--- config.mk ---
export PLATFORM = ihp-sg13g2
export DESIGN_NAME = mmio_bridge
export DESIGN_NICKNAME = d
export VERILOG_FILES = /design/src/rtl/mmio_bridge_pkg.sv /design/src/rtl/mmio_bridge_ps2_key_fifo.sv /design/src/rtl/mmio_bridge.sv
export SDC_FILE = /design/constraint.sdc
export NUM_CORES = 1
export LEC_CHECK = 0
export BUFFER_PORTS_ARGS = -buffer_cell sg13g2_buf_2
export CELL_PAD_IN_SITES_DETAIL_PLACEMENT = 1
export CELL_PAD_IN_SITES_GLOBAL_PLACEMENT = 1
export CORE_AREA = 20 20 233 236
export DETAILED_ROUTE_END_ITERATION = 10
export DIE_AREA = 0 0 253 256
export GPL_TIMING_DRIVEN = 0
export PLACE_DENSITY_LB_ADDON = 0.3
export SYNTH_ARGS = -nofsm -noshare
export SYNTH_HDL_FRONTEND = slang
export SYNTH_HIERARCHICAL = 1
export SYNTH_SLANG_ARGS = --single-unit
--- constraint.sdc ---
create_clock -name clock -period 5.3 [get_ports clock]
set_input_delay 1.06 -clock clock [delete_from_list [all_inputs] [get_ports clock]]
set_output_delay 1.06 -clock clock [all_outputs]
set_load 0.02 [all_outputs]
--- src/rtl/mmio_bridge_pkg.sv ---
// Shared constants for the M-stage MMIO bridge: I/O base address,
// register offsets within the I/O window, STATUS bit layout and the
// read-path region select type.
package mmio_bridge_pkg;

    localparam logic [11:0] IO_BASE_DEFAULT = 12'hFF0;

    // Offsets from IO_BASE
    localparam logic [11:0] STATUS_OFF = 12'd0;
    localparam logic [11:0] KEY_OFF    = 12'd1;
    localparam logic [11:0] LCD_OFF    = 12'd2;

    // STATUS register bit positions
    localparam int unsigned ST_NOT_EMPTY = 0;
    localparam int unsigned ST_FULL      = 1;
    localparam int unsigned ST_OVERFLOW  = 2;
    localparam int unsigned ST_COUNT_LSB = 4;
    localparam int unsigned ST_COUNT_W   = 4;

    typedef enum logic {
        SEL_DMEM = 1'b0,
        SEL_IO   = 1'b1
    } rd_sel_e;

    // Assemble the STATUS read word; unlisted bits are zero.
    function automatic logic [31:0] status_word(input logic              not_empty,
                                                input logic              full,
                                                input logic              overflow,
                                                input logic [ST_COUNT_W-1:0] count);
        logic [31:0] w;
        w = 32'd0;
        w[ST_NOT_EMPTY] = not_empty;
        w[ST_FULL]      = full;
        w[ST_OVERFLOW]  = overflow;
        w[ST_COUNT_LSB +: ST_COUNT_W] = count;
        return w;
    endfunction

endpackage

--- src/rtl/mmio_bridge_ps2_key_fifo.sv ---
// PS/2 keycode FIFO.
// Ports: clock/reset (sync, active-high); push/push_data enqueue a keycode;
// pop dequeues the head; head/count/full/empty report state;
// overflow_event flags a push dropped because the FIFO was full.
module ps2_key_fifo #(
    parameter int unsigned FIFO_DEPTH = 8
) (
    input  logic                               clock,
    input  logic                               reset,
    input  logic                               push,
    input  logic [7:0]                         push_data,
    input  logic                               pop,
    output logic [7:0]                         head,
    output logic [$clog2(FIFO_DEPTH+1)-1:0]    count,
    output logic                               full,
    output logic                               empty,
    output logic                               overflow_event
);

    localparam int unsigned PTR_W = $clog2(FIFO_DEPTH);
    localparam int unsigned CNT_W = $clog2(FIFO_DEPTH + 1);

    logic [7:0]       mem_q [FIFO_DEPTH];
    logic [PTR_W-1:0] rd_ptr_q, rd_ptr_d;
    logic [PTR_W-1:0] wr_ptr_q, wr_ptr_d;
    logic [CNT_W-1:0] count_q, count_d;
    logic             do_pop;
    logic             do_push;

    // A pop on a full FIFO frees the slot the same-cycle push needs.
    always_comb begin
        do_pop         = pop && (count_q != '0);
        do_push        = push && ((count_q != CNT_W'(FIFO_DEPTH)) || do_pop);
        overflow_event = push && (count_q == CNT_W'(FIFO_DEPTH)) && !do_pop;
        rd_ptr_d       = rd_ptr_q + PTR_W'(do_pop);
        wr_ptr_d       = wr_ptr_q + PTR_W'(do_push);
        count_d        = count_q + CNT_W'(do_push) - CNT_W'(do_pop);
    end

    always_ff @(posedge clock) begin
        if (reset) begin
            rd_ptr_q <= '0;
            wr_ptr_q <= '0;
            count_q  <= '0;
        end else begin
            rd_ptr_q <= rd_ptr_d;
            wr_ptr_q <= wr_ptr_d;
            count_q  <= count_d;
        end
    end

    // Storage needs no reset: contents are only observed while count is non-zero.
    always_ff @(posedge clock) begin
        if (do_push) begin
            mem_q[wr_ptr_q] <= push_data;
        end
    end

    assign head  = mem_q[rd_ptr_q];
    assign count = count_q;
    assign full  = (count_q == CNT_W'(FIFO_DEPTH));
    assign empty = (count_q == '0);

endmodule

--- src/rtl/mmio_bridge.sv ---
// MMIO bridge between the M stage and dmem / PS/2 keyboard / LCD.
// Ports: clock/reset (sync, active-high); mem_* from the M stage, mem_rdata
// back to M/W (one-cycle latency); dmem_* to the data memory; ps2_* from the
// PS/2 controller; lcd_write/lcd_data to the LCD.
module mmio_bridge
    import mmio_bridge_pkg::*;
#(
    parameter int unsigned FIFO_DEPTH = 8,
    parameter logic [11:0] IO_BASE    = IO_BASE_DEFAULT
) (
    input  logic        clock,
    input  logic        reset,
    input  logic [11:0] mem_addr,
    input  logic [31:0] mem_wdata,
    input  logic        mem_we,
    input  logic        mem_re,
    output logic [31:0] mem_rdata,
    output logic [11:0] dmem_address,
    output logic [31:0] dmem_data,
    output logic        dmem_wren,
    input  logic [31:0] dmem_q,
    input  logic        ps2_key_pressed,
    input  logic [7:0]  ps2_out,
    output logic        lcd_write,
    output logic [31:0] lcd_data
);

    localparam int unsigned CNT_W = $clog2(FIFO_DEPTH + 1);

    logic             is_io;
    logic [11:0]      io_off;
    logic             status_rd;
    logic             key_rd;
    logic             lcd_wr;
    logic             key_push;
    logic [31:0]      io_rval;
    logic [31:0]      rdata_now;

    logic [7:0]       fifo_head;
    logic [CNT_W-1:0] fifo_count;
    logic             fifo_full;
    logic             fifo_empty;
    logic             fifo_ovf_event;

    logic             key_prev_q,  key_prev_d;
    logic             ovf_q,       ovf_d;
    logic             rd_pend_q,   rd_pend_d;
    rd_sel_e          rd_sel_q,    rd_sel_d;
    logic [31:0]      io_val_q,    io_val_d;
    logic [31:0]      rdata_q,     rdata_d;
    logic             lcd_write_q, lcd_write_d;
    logic [31:0]      lcd_data_q,  lcd_data_d;

    ps2_key_fifo #(
        .FIFO_DEPTH(FIFO_DEPTH)
    ) u_fifo (
        .clock         (clock),
        .reset         (reset),
        .push          (key_push),
        .push_data     (ps2_out),
        .pop           (key_rd),
        .head          (fifo_head),
        .count         (fifo_count),
        .full          (fifo_full),
        .empty         (fifo_empty),
        .overflow_event(fifo_ovf_event)
    );

    // Address decode and I/O read value
    always_comb begin
        is_io     = (mem_addr >= IO_BASE);
        io_off    = mem_addr - IO_BASE;
        status_rd = mem_re && is_io && (io_off == STATUS_OFF);
        key_rd    = mem_re && is_io && (io_off == KEY_OFF);
        lcd_wr    = mem_we && is_io && (io_off == LCD_OFF);
        key_push  = ps2_key_pressed && !key_prev_q;

        io_rval = 32'd0;
        if (status_rd) begin
            io_rval = status_word(!fifo_empty, fifo_full, ovf_q, ST_COUNT_W'(fifo_count));
        end else if (key_rd && !fifo_empty) begin
            io_rval = 32'(fifo_head);
        end
    end

    // Load data appears the cycle after mem_re; otherwise the last value is held.
    assign rdata_now = rd_pend_q ? ((rd_sel_q == SEL_IO) ? io_val_q : dmem_q) : rdata_q;

    // Next-state for the read pipeline, sticky overflow, edge detect and LCD
    always_comb begin
        key_prev_d  = ps2_key_pressed;
        rd_pend_d   = mem_re;
        rd_sel_d    = rd_sel_q;
        io_val_d    = io_val_q;
        rdata_d     = rdata_now;
        lcd_write_d = lcd_wr;
        lcd_data_d  = lcd_data_q;

        if (mem_re) begin
            rd_sel_d = is_io ? SEL_IO : SEL_DMEM;
            io_val_d = io_rval;
        end
        // A STATUS read clears the sticky, but a same-cycle overflow wins.
        ovf_d = (ovf_q && !status_rd) || fifo_ovf_event;
        if (lcd_wr) begin
            lcd_data_d = mem_wdata;
        end
    end

    always_ff @(posedge clock) begin
        if (reset) begin
            key_prev_q  <= 1'b0;
            ovf_q       <= 1'b0;
            rd_pend_q   <= 1'b0;
            rd_sel_q    <= SEL_DMEM;
            io_val_q    <= 32'd0;
            rdata_q     <= 32'd0;
            lcd_write_q <= 1'b0;
            lcd_data_q  <= 32'd0;
        end else begin
            key_prev_q  <= key_prev_d;
            ovf_q       <= ovf_d;
            rd_pend_q   <= rd_pend_d;
            rd_sel_q    <= rd_sel_d;
            io_val_q    <= io_val_d;
            rdata_q     <= rdata_d;
            lcd_write_q <= lcd_write_d;
            lcd_data_q  <= lcd_data_d;
        end
    end

    assign mem_rdata    = rdata_now;
    assign dmem_address = mem_addr;
    assign dmem_data    = mem_wdata;
    assign dmem_wren    = mem_we && !is_io;
    assign lcd_write    = lcd_write_q;
    assign lcd_data     = lcd_data_q;

endmodule

### Word level (Yosys, flattened, before mapping)

Memory sizes are Yosys's and may differ from the RTL's. A register that Yosys moved wholly into a read port is not among the register bits.
Index checks and enable logic that the tools add are counted.

* register bits: 111
* memories: 1
* output and inout port bits: 110
* input bits: 89
* bits in writable memories: 64
* logic and storage cells: 53

Memory list
* u_fifo.mem_q: depth 8, bits a word 8, rd ports 1, clocked after memory_dff 1, write ports 1, line mmio_bridge_ps2_key_fifo.sv:23 `logic [7:0] mem_q [FIFO_DEPTH];`

* mux-type cells: 8
* $lt $le $gt $ge: 1
* reductions and logical operators: 23
* $add $sub $neg: 5
* equal/unequal tests: 4

Operator list (number)
* 2-to-1 mux 32 bit: 3
* logical AND 1 bit: 13
* == test 12 x 1 -> 1 bit, second input constant: 1
* == test 12 x 2 -> 1 bit, second input constant: 1
* >= comparator 12 bit, second input constant: 1
* zero test 12 bit: 1
* subtractor 12 bit, second input constant: 1
* 2-to-1 mux 8 bit: 1
* adder 3 x 1 -> 3 bit: 2
* zero test 1 bit: 5
* adder 4 x 1 -> 4 bit: 1
* == test 4 bit, second input constant: 1
* zero test 4 bit: 1
* inequality test 4 bit, second input constant: 1
* nonzero test 4 bit: 1
* subtractor 4 x 1 -> 4 bit: 1
* 2-to-1 mux 1 bit: 3
* 2-to-1 mux 3 bit: 1
* logical OR 1 bit: 2

### Logic depth before layout (Yosys ltp)

Gate-level depths: netlist (run 1).

* word-level depth: 8
* depth in mapped cells: 10
* mapped depth without buffers: 7

### Hierarchy

The synthesis (run 1) kept the hierarchy.

Modules (own cells, without submodules)
* mmio_bridge: instances 1, cells an instance 393, area each 7036.2 µm², seq. area each 3772.1 µm²
* ps2_key_fifo: instances 1, cells an instance 246, area each 6403.0 µm², seq. area each 3625.2 µm²

### Worst setup path after synthesis (run 1)

OpenSTA, ideal clock, no wires.

* path kind: input-to-output
* from: input port mem_addr[8]
* to: output port dmem_wren
* arrival time: 1.408 ns
* path buffers: 1
* data required time: 4.240 ns
* stages: 4
* path slack: 2.832 ns
* cell sequence: nand4_1 > buf_4 > nor2_1 > nor2b_1

* longest elaborated chain between the ends: 3

Ends and longest elaborated chain
* start, declared: line mmio_bridge.sv:13 `input logic [11:0] mem_addr,`
* >= comparator 12 bit: line mmio_bridge.sv:71 `is_io = (mem_addr >= IO_BASE);`
* zero test 1 bit: line mmio_bridge.sv:135 `assign dmem_wren = mem_we && !is_io;`
* logical AND 1 bit: line mmio_bridge.sv:135
* end, declared: line mmio_bridge.sv:20 `output logic dmem_wren,`

No other way between the ends.

### Worst setup path after layout (run 1)

* from: register rd_sel_q
* to: output port mem_rdata[17]

* longest elaborated chain between the ends: 2

Ends and longest elaborated chain
* start, declared: line mmio_bridge.sv:48 `rd_sel_e rd_sel_q, rd_sel_d;`
* start signal, assigned: line mmio_bridge.sv:124 `rd_sel_q <= rd_sel_d;`
* 2-to-1 mux 32 bit (2 in a row): line mmio_bridge.sv:87 `assign rdata_now = rd_pend_q ? ((rd_sel_q == SEL_IO) ? io_val_q : dmem_q) : rdata_q;`
* end, declared: line mmio_bridge.sv:17 `output logic [31:0] mem_rdata,`

No other way between the ends.

==> results by group, run 1 <==
Status
  – Status: finished, violations left
  – Failing checks: max-fanout violations

Final layout
  – Multi-input logic area: 5235 um2
  – Diode count: 0
  – Util after Layout: 0.4018
  – Final Non-Filler Cells: 1074
  – Share of cells above drive strength 1: 0.3156
  – Synth-to-Final Area Change: 34.58%
  – # nets final: 1156
  – # fillers: 3042
  – Seq. cell area: 7397 um2

Worst setup path
  – Crit Path Category: register to primary output
  – Setup crit start kind: register
  – Crit path launch: rd_sel_q
  – Reg2reg start: u_fifo/rd_ptr_q[2]
  – Worst Path Arrival: 1800 ps
  – Crit Path Max Fanout: 8
  – CP Data Required Time: 4240 ps
  – Element type at the critical path end: primary output

Logic synthesis
  – Synthesized area per cell: 21.03 um2
  – Seq cells post-synth: 151
  – Sequential fraction of the synthesis area: 0.5504
  – Top cells by count, synth: dfrbpq_1 (151), mux2_1 (88), buf_1 (64)
  – Most common cell in the netlist: dfrbpq_1
  – Synth cell types: 36
  – Post-synth top area cell: dfrbpq_1
  – Synthesized area: 13440 um2
  – Primary FF master, synth: dfrbpq_1
  – Post-Synthesis Cells: 639
  – Post-synth top area share: 0.5504
  – Synth warn: 4
  – Synth top area cells: dfrbpq_1 (55%), mux2_1 (12%), mux4_1 (4.5%), buf_1 (3.5%), a21oi_2 (3.2%)

Floorplan
  – DIE AREA: 64770 um2
  – Core area: 45010 um2
  – Initial Utilization: 0.2986
  – Tap cells: 0
  – Die width: 253 um
  – Die Ht: 256 um
  – I/O pins: 199
  – Number of core rows: 56

Timing
  – Fin Clk Skew: 14.94 ps
  – Crit share post-route: 0.5401
  – Final min period: 2862 ps
  – Fmax: 0.3494 GHz
  – Final setup viols: 0
  – Slew of the pin with the lowest slew margin: 650.1 ps
  – Final setup TNS: 0 ps
  – Pins over their fanout limit: 1
  – RSZ-0062 raised after global routing: no
  – Slew headroom: 0.7407
  – Max-slew violations: 0
  – Endpoints failing hold: 0

Power
  – Design Power: 3216 uW
  – VDD IR max: 2.773 mV
  – P per Cell Area: 177.8 nW/um2
  – Leakage: 1.713 uW

Clock network
  – CTS tree: built
  – CTS Hold Bufs: 0
  – Clock Tree Buf Depth: 3
  – Worst skew pair latency: 380 ps
  – Reg clk slew, reported paths: 30 ps
  – CTS root buffer: buf_8
  – PostCTS Resize Cnt: 0
  – Post-CTS Setup Inserts: 0
  – TritonCTS Buffers: 49
  – Clk sinks: 151
  – Htree depth: 5

Global route
  – Vias in the first global route: 6229
  – Routing usage on Metal3: 0.1134
  – Gr ovfl total: 0
  – Largest net degree at the start of global routing: 17
  – GRT Metal4 Usage: 0.0007455
  – Metal2 Use GR: 0.1503
  – GR peak layer: Metal2
  – Initial antenna violation count: 0
  – GR Util All Layers: 0.06520
  – First-pass GRT wire length: 47290 um

Detailed routing
  – Via Count: 5478
  – Initial detailed-routing violation count: 191
  – DR vias/cell: 5.101
  – Routed length per instance: 29.43 um
  – Routed Antenna Nets: 0
  – WL final: 31600 um
  – DRT Pass-1 Iters: 4
  – Post-route DRC: 0

Placed design
  – GPL Wtd Cong: 0.6358
  – IO Port Bufs: 197
  – DP HPWL: 24770 um
  – Placed instance count: 1016

Worst hold path
  – HP Start: u_fifo/count[2]
  – Hold Crit Class: register to register

Run
  – MaxCap Viol Count: 0
==> where the power goes <==
part / total (uW) / switching, uW / internal (uW)
clock network: 1310 / 408 / 900
registers: 1670 / 25.3 / 1640
logic: 237 / 113 / 124
total: 3220 / 547 / 2670
==> state kept, by name, indices dropped and copies added (netlist names) <==
name             count
u_fifo/mem_q        64
lcd_data            32
rdata_q             32
io_val_q             8
u_fifo/count         4
u_fifo/rd_ptr_q      3
u_fifo/wr_ptr_q      3
key_prev_q           1
lcd_write            1
ovf_q                1
rd_pend_q            1
rd_sel_q             1
==> layout make-up <==
cell class / instances / share of cell area
Buffer: 85 / 0.04113
Clock buffer: 49 / 0.08317
Clock inverter: 9 / 0.002709
Inverter: 8 / 0.002709
Multi-Input combinational cell: 393 / 0.2894
Sequential cell: 151 / 0.4090
Tie cell: 151 / 0.06059
Timing Repair Buffer: 228 / 0.1113
==> placed cells by master (no fill, tap or decap), drive strengths merged, types with 3 or more instances in the layout <==
| cell | instances |
|---|---|
| buf | 362 |
| nor4 | 5 |
| and2 | 33 |
| dfrbpq | 151 |
| nor3 | 5 |
| nand3b | 4 |
| a221oi | 7 |
| a21o | 26 |
| o21ai | 10 |
| nand4 | 8 |
| mux2 | 88 |
| inv | 17 |
| mux4 | 16 |
| nand3 | 8 |
| or3 | 3 |
| or4 | 3 |
| nor2 | 19 |
| xor2 | 3 |
| or2 | 3 |
| tiehi | 151 |
| nand2 | 68 |
| a21oi | 45 |
| nor2b | 35 |
==> metal layers <==
layer	routed length, um	vias up
Metal1	-	3018
Metal2	16120	2436
Metal4	187	0
Metal5	0	-
Metal3	15290	24
==> path summary, 6_finish.rpt <==
check                          to  slack, ps  cells after the start
setup / recovery    mem_rdata[17]       2440                      7
hold / removal    u_fifo/count[3]        290                      2
setup reg to reg      io_val_q[6]       3510                      7
hold reg to reg   u_fifo/count[3]        290                      2
==> logic make-up after synthesis <==
group                     synth area share
muxes                               0.1642
AOI/OAI and AO/OA                  0.08222
and+or+nand+nor                     0.1399
buffers and inverters              0.05900
xor gates and xnor gates          0.003240
DFF                                 0.5504
other                             0.001080
==> through the flow <==
| stage | hold slack [ps] | setup WS, ps | instance area (um2) |
|---|---|---|---|
| CTS | 294.5 | 2381 | 18090 |
| detailed placement | 287.0 | 2183 | 16530 |
| global route | 312.5 | 2212 | 18090 |
| finish | 288.0 | 2438 | 18090 |
| global placement | 286.5 | 2377 | 16310 |
| floorplan | 283.4 | 2832 | 14520 |
==> critical path: stages, from the launching register on <==
cell and delay [ps]:
dfrbpq_1 160, buf_2 100, buf_1 200, nor2b_1 270, buf_1 180, buf_1 210
a21o_1 190, buf_2 120
Power figures use the tool's default switching activity.
==> run 2: changes to the inputs <==
--- a/config.mk
+++ b/config.mk
@@ -5,12 +5,13 @@
 export SDC_FILE = /design/constraint.sdc
 export NUM_CORES = 1
 export LEC_CHECK = 0
+export ABC_AREA = 1
 export BUFFER_PORTS_ARGS = -buffer_cell sg13g2_buf_2
 export CELL_PAD_IN_SITES_DETAIL_PLACEMENT = 1
 export CELL_PAD_IN_SITES_GLOBAL_PLACEMENT = 1
-export CORE_AREA = 20 20 233 236
+export CORE_AREA = 20 20 236 239
 export DETAILED_ROUTE_END_ITERATION = 10
-export DIE_AREA = 0 0 253 256
+export DIE_AREA = 0 0 256 259
 export GPL_TIMING_DRIVEN = 0
 export PLACE_DENSITY_LB_ADDON = 0.3
 export SYNTH_ARGS = -nofsm -noshare
==> constraint.sdc (replaced) <==
create_clock -name clock -period 2.92 [get_ports clock]
set_input_delay 0.584 -clock clock [delete_from_list [all_inputs] [get_ports clock]]
set_output_delay 0.584 -clock clock [all_outputs]
set_load 0.02 [all_outputs]
==> results by group, run 2 <==
Global route
  – Vias in the first global route: 7341 (+18%)
  – Initial antenna violation count: 0 (unchanged)
  – Gr ovfl total: 0 (unchanged)
  – GR Util All Layers: 0.06723 (+0.002031)
  – First-pass GRT wire length: 51110 um (+8.1%)
  – Largest net degree at the start of global routing: 17 (unchanged)

Detailed routing
  – Post-route DRC: 0 (unchanged)
  – DRT Pass-1 Iters: 4 (unchanged)
  – Initial detailed-routing violation count: 169 (-12%)
  – DR vias/cell: 5.044 (-1.1%)
  – Routed length per instance: 25.63 um (-13%)
  – Routed Antenna Nets: 0 (unchanged)
  – WL final: 34090 um (+7.9%)
  – Via Count: 6708 (+22%)

Clock network
  – TritonCTS Buffers: 49 (unchanged)
  – Clk sinks: 151 (unchanged)
  – CTS Hold Bufs: 0 (unchanged)
  – Reg clk slew, reported paths: 30 ps (about the same)
  – CTS tree: built
  – Htree depth: 5 (unchanged)
  – Post-CTS Setup Inserts: 0 (unchanged)
  – PostCTS Resize Cnt: 0 (unchanged)
  – Clock Tree Buf Depth: 3 (unchanged)
  – CTS root buffer: buf_8
  – Worst skew pair latency: 370 ps (about the same)

Logic synthesis
  – Synthesized area: 13770 um2 (+2.5%)
  – Seq cells post-synth: 151 (unchanged)
  – Post-synth top area share: 0.5372 (-0.01320)
  – Most common cell in the netlist: nand2_1
  – Synth top area cells: dfrbpq_1 (54%), o21ai_1 (9.7%), nand2_1 (8.5%), a21oi_1 (5.0%), buf_1 (3.4%)
  – Post-synth top area cell: dfrbpq_1
  – Synth cell types: 29 (-19%)
  – Synthesized area per cell: 15.61 um2 (-26%)
  – Top cells by count, synth: nand2_1 (162), dfrbpq_1 (151), o21ai_1 (147)
  – Primary FF master, synth: dfrbpq_1
  – Synth warn: 4 (unchanged)
  – Post-Synthesis Cells: 882 (+38%)
  – Sequential fraction of the synthesis area: 0.5372 (-0.01320)

Power
  – P per Cell Area: 328.8 nW/um2 (+85%)
  – Clk pwr share: 0.390 (-0.017)
  – Design Power: 6086 uW (+89%)
  – Leakage: 1.727 uW (+0.85%)
  – Flop pwr share: 0.519 (about the same)
  – VDD IR max: 6.253 mV (+130%)
  – Sw power: 1134 uW (+110%)
  – Comb pwr share: 0.091 (+0.017)
  – Internal: 4950 uW (+86%)
  – Sw Share: 0.1864 (+0.01638)

Final layout
  – Final Non-Filler Cells: 1330 (+24%)
  – Share of cells above drive strength 1: 0.2444 (-0.07128)
  – Max reg flops: 64 (unchanged)
  – Util after Layout: 0.3986 (-0.003181)
  – Synth-to-Final Area Change: 34.43%
  – Most common cell after layout, fill and taps aside: buf_2
  – Design area: 18510 um2 (+2.3%)
  – Diode count: 0 (unchanged)
  – # nets final: 1412 (+22%)
  – Commonest cells after routing, fill and taps aside: buf_2 (206), nand2_1 (162), dfrbpq_1 (151), tiehi (151), o21ai_1 (147)
  – Reg with most FFs: u_fifo/mem_q

Timing
  – Slew headroom: 0.8371 (+0.09632)
  – Final setup viols: 0 (unchanged)
  – Endpoints failing hold: 0 (unchanged)
  – Fin Clk Skew: 5.195 ps (-9.746 ps)
  – Final setup TNS: 0 ps (unchanged)
  – Pins over their fanout limit: 1 (unchanged)
  – Final min period: 2315 ps
  – Crit share post-route: 0.7927
  – Slew of the pin with the lowest slew margin: 408.6 ps (-241.5 ps)
  – Fmax: 0.4320 GHz
  – Max-slew violations: 0 (unchanged)
  – RSZ-0062 raised after global routing: no

Worst setup path
  – R2R Path End: io_val_q[4]
  – R2R setup slack: 1200 ps (-2310 ps)
  – Element type at the critical path end: register
  – Worst Path Arrival: 2540 ps (+740 ps)
  – Crit Path Category: input port to register
  – Reg2reg start: u_fifo/rd_ptr_q[2]
  – CP Data Required Time: 3150 ps (-1090 ps)
  – Setup crit start kind: input port
  – Crit Path Max Fanout: 8 (unchanged)
  – Reg2Reg Depth: 9 (+2)

Status
  – Status: finished, violations left
  – Failing checks: max-fanout violations

Worst hold path
  – Hold Path End: u_fifo/mem_q[3][2]
  – Hold path cells: 2 (unchanged)
  – HP Start: u_fifo/mem_q[3][2]
  – Hold Crit Class: register to register

Floorplan
  – Tap cells: 0 (unchanged)
  – Die width: 256 um (+1.2%)
  – DIE AREA: 66300 um2 (+2.4%)
  – Initial Utilization: 0.2965 (-0.002047)
  – Core area: 46440 um2 (+3.2%)
  – I/O pins: 199 (unchanged)
  – Number of core rows: 57 (+1.8%)
  – Die Ht: 259 um (+1.2%)

Placed design
  – IO Port Bufs: 197 (unchanged)
  – Placed instance count: 1272 (+25%)
  – GPL Wtd Cong: 0.5493 (-14%)
  – DP HPWL: 27740 um (+12%)
  – DP Area: 16960 um2 (+2.6%)

Run
  – MaxCap Viol Count: 0 (unchanged)
-- run 2: cell count changes in the layout (fill, tap and decap cells not counted), moves of 16 or more --
| cell | before | now |
|---|---|---|
| o21ai_1 | 10 | 147 |
| nand2_1 | 38 | 162 |
| mux2_1 | 88 | 8 |
| mux4_1 | 16 | 0 |
| nor2_1 | 19 | 44 |
| a21oi_1 | 15 | 76 |
| nor2b_1 | 34 | 2 |
| nand2_2 | 30 | 9 |
| and2_1 | 33 | 1 |
| a21o_1 | 26 | 0 |
| inv_1 | 16 | 94 |
-- run 2: critical path: stages --
cell and delay [ps]:
buf_2 70, buf_1 190, nand3_1 150, buf_2 110
buf_1 150, nor2b_2 160, inv_1 60, nand4_1 80
nand2_2 100, nor2_2 80, inv_2 70, nor3_2 260
buf_8 160, buf_1 180, nand2_1 90, o21ai_1 50
-- run 2: layout make-up --
cell class	instances	area, um2
flip-flops and latches	151	7397
clock buffers	49	1504
multi-input cells	551	4933
clock inverters	9	48.99
plain buffers	90	939.9
fillers	3381	27930
repair buffers	241	2107
tie cells	151	1096
inverters	88	484.4
-- run 2: cell families (layout without fill, tap and decap cells) --
logic type      count (synthesis)  count (layout)  synth area share
mux                             8               8           0.01054
buf+inv                       178             477            0.1034
compound gates                251             251            0.1764
flops                         151             151            0.5372
xor+xnor                        3               3          0.003162
other cells                     2             151          0.001054
simple gates                  289             289            0.1681
-- run 2: how the worst max path moves through the flow --
stage | end | slack, ps | startpoint | cells past startpoint
floorplan | u_fifo/mem_q[1][5] | 1090 | mem_addr[6] | 14
global placement | u_fifo/mem_q[1][5] | 590 | mem_addr[2] | 14
detailed placement | u_fifo/mem_q[1][6] | 200 | mem_re | 16
CTS | u_fifo/mem_q[1][6] | 600 | mem_re | 16
global route | u_fifo/mem_q[1][6] | 430 | mem_re | 16
finish | u_fifo/mem_q[1][6] | 610 | mem_re | 16
-- run 2: power groups by stage --
stage | clock (uW) | combinational, uW | sequential [uW]
floorplan | 0 | 359 | 3160
finish | 2380 | 553 | 3160
global route | 2530 | 628 | 3170
global placement | 0 | 536 | 3170
detailed placement | 0 | 555 | 3180
CTS | 2430 | 559 | 3160
-- run 2: through the flow --
stage	hold slack, ps	setup slack, ps
floorplan	267.7	1089
global placement	278.8	591.8
detailed placement	281.7	195.9
CTS	290.8	599.9
global route	297.7	427.3
finish	287.1	605.2
-- run 2: routing by layer --
metal   vias up  track usage  routed length [um]
Metal5        -            0                   0
Metal4        0            0                 254
Metal3       19       0.1082               14710
Metal2     2998       0.1674               19130
Metal1     3691            -                   -
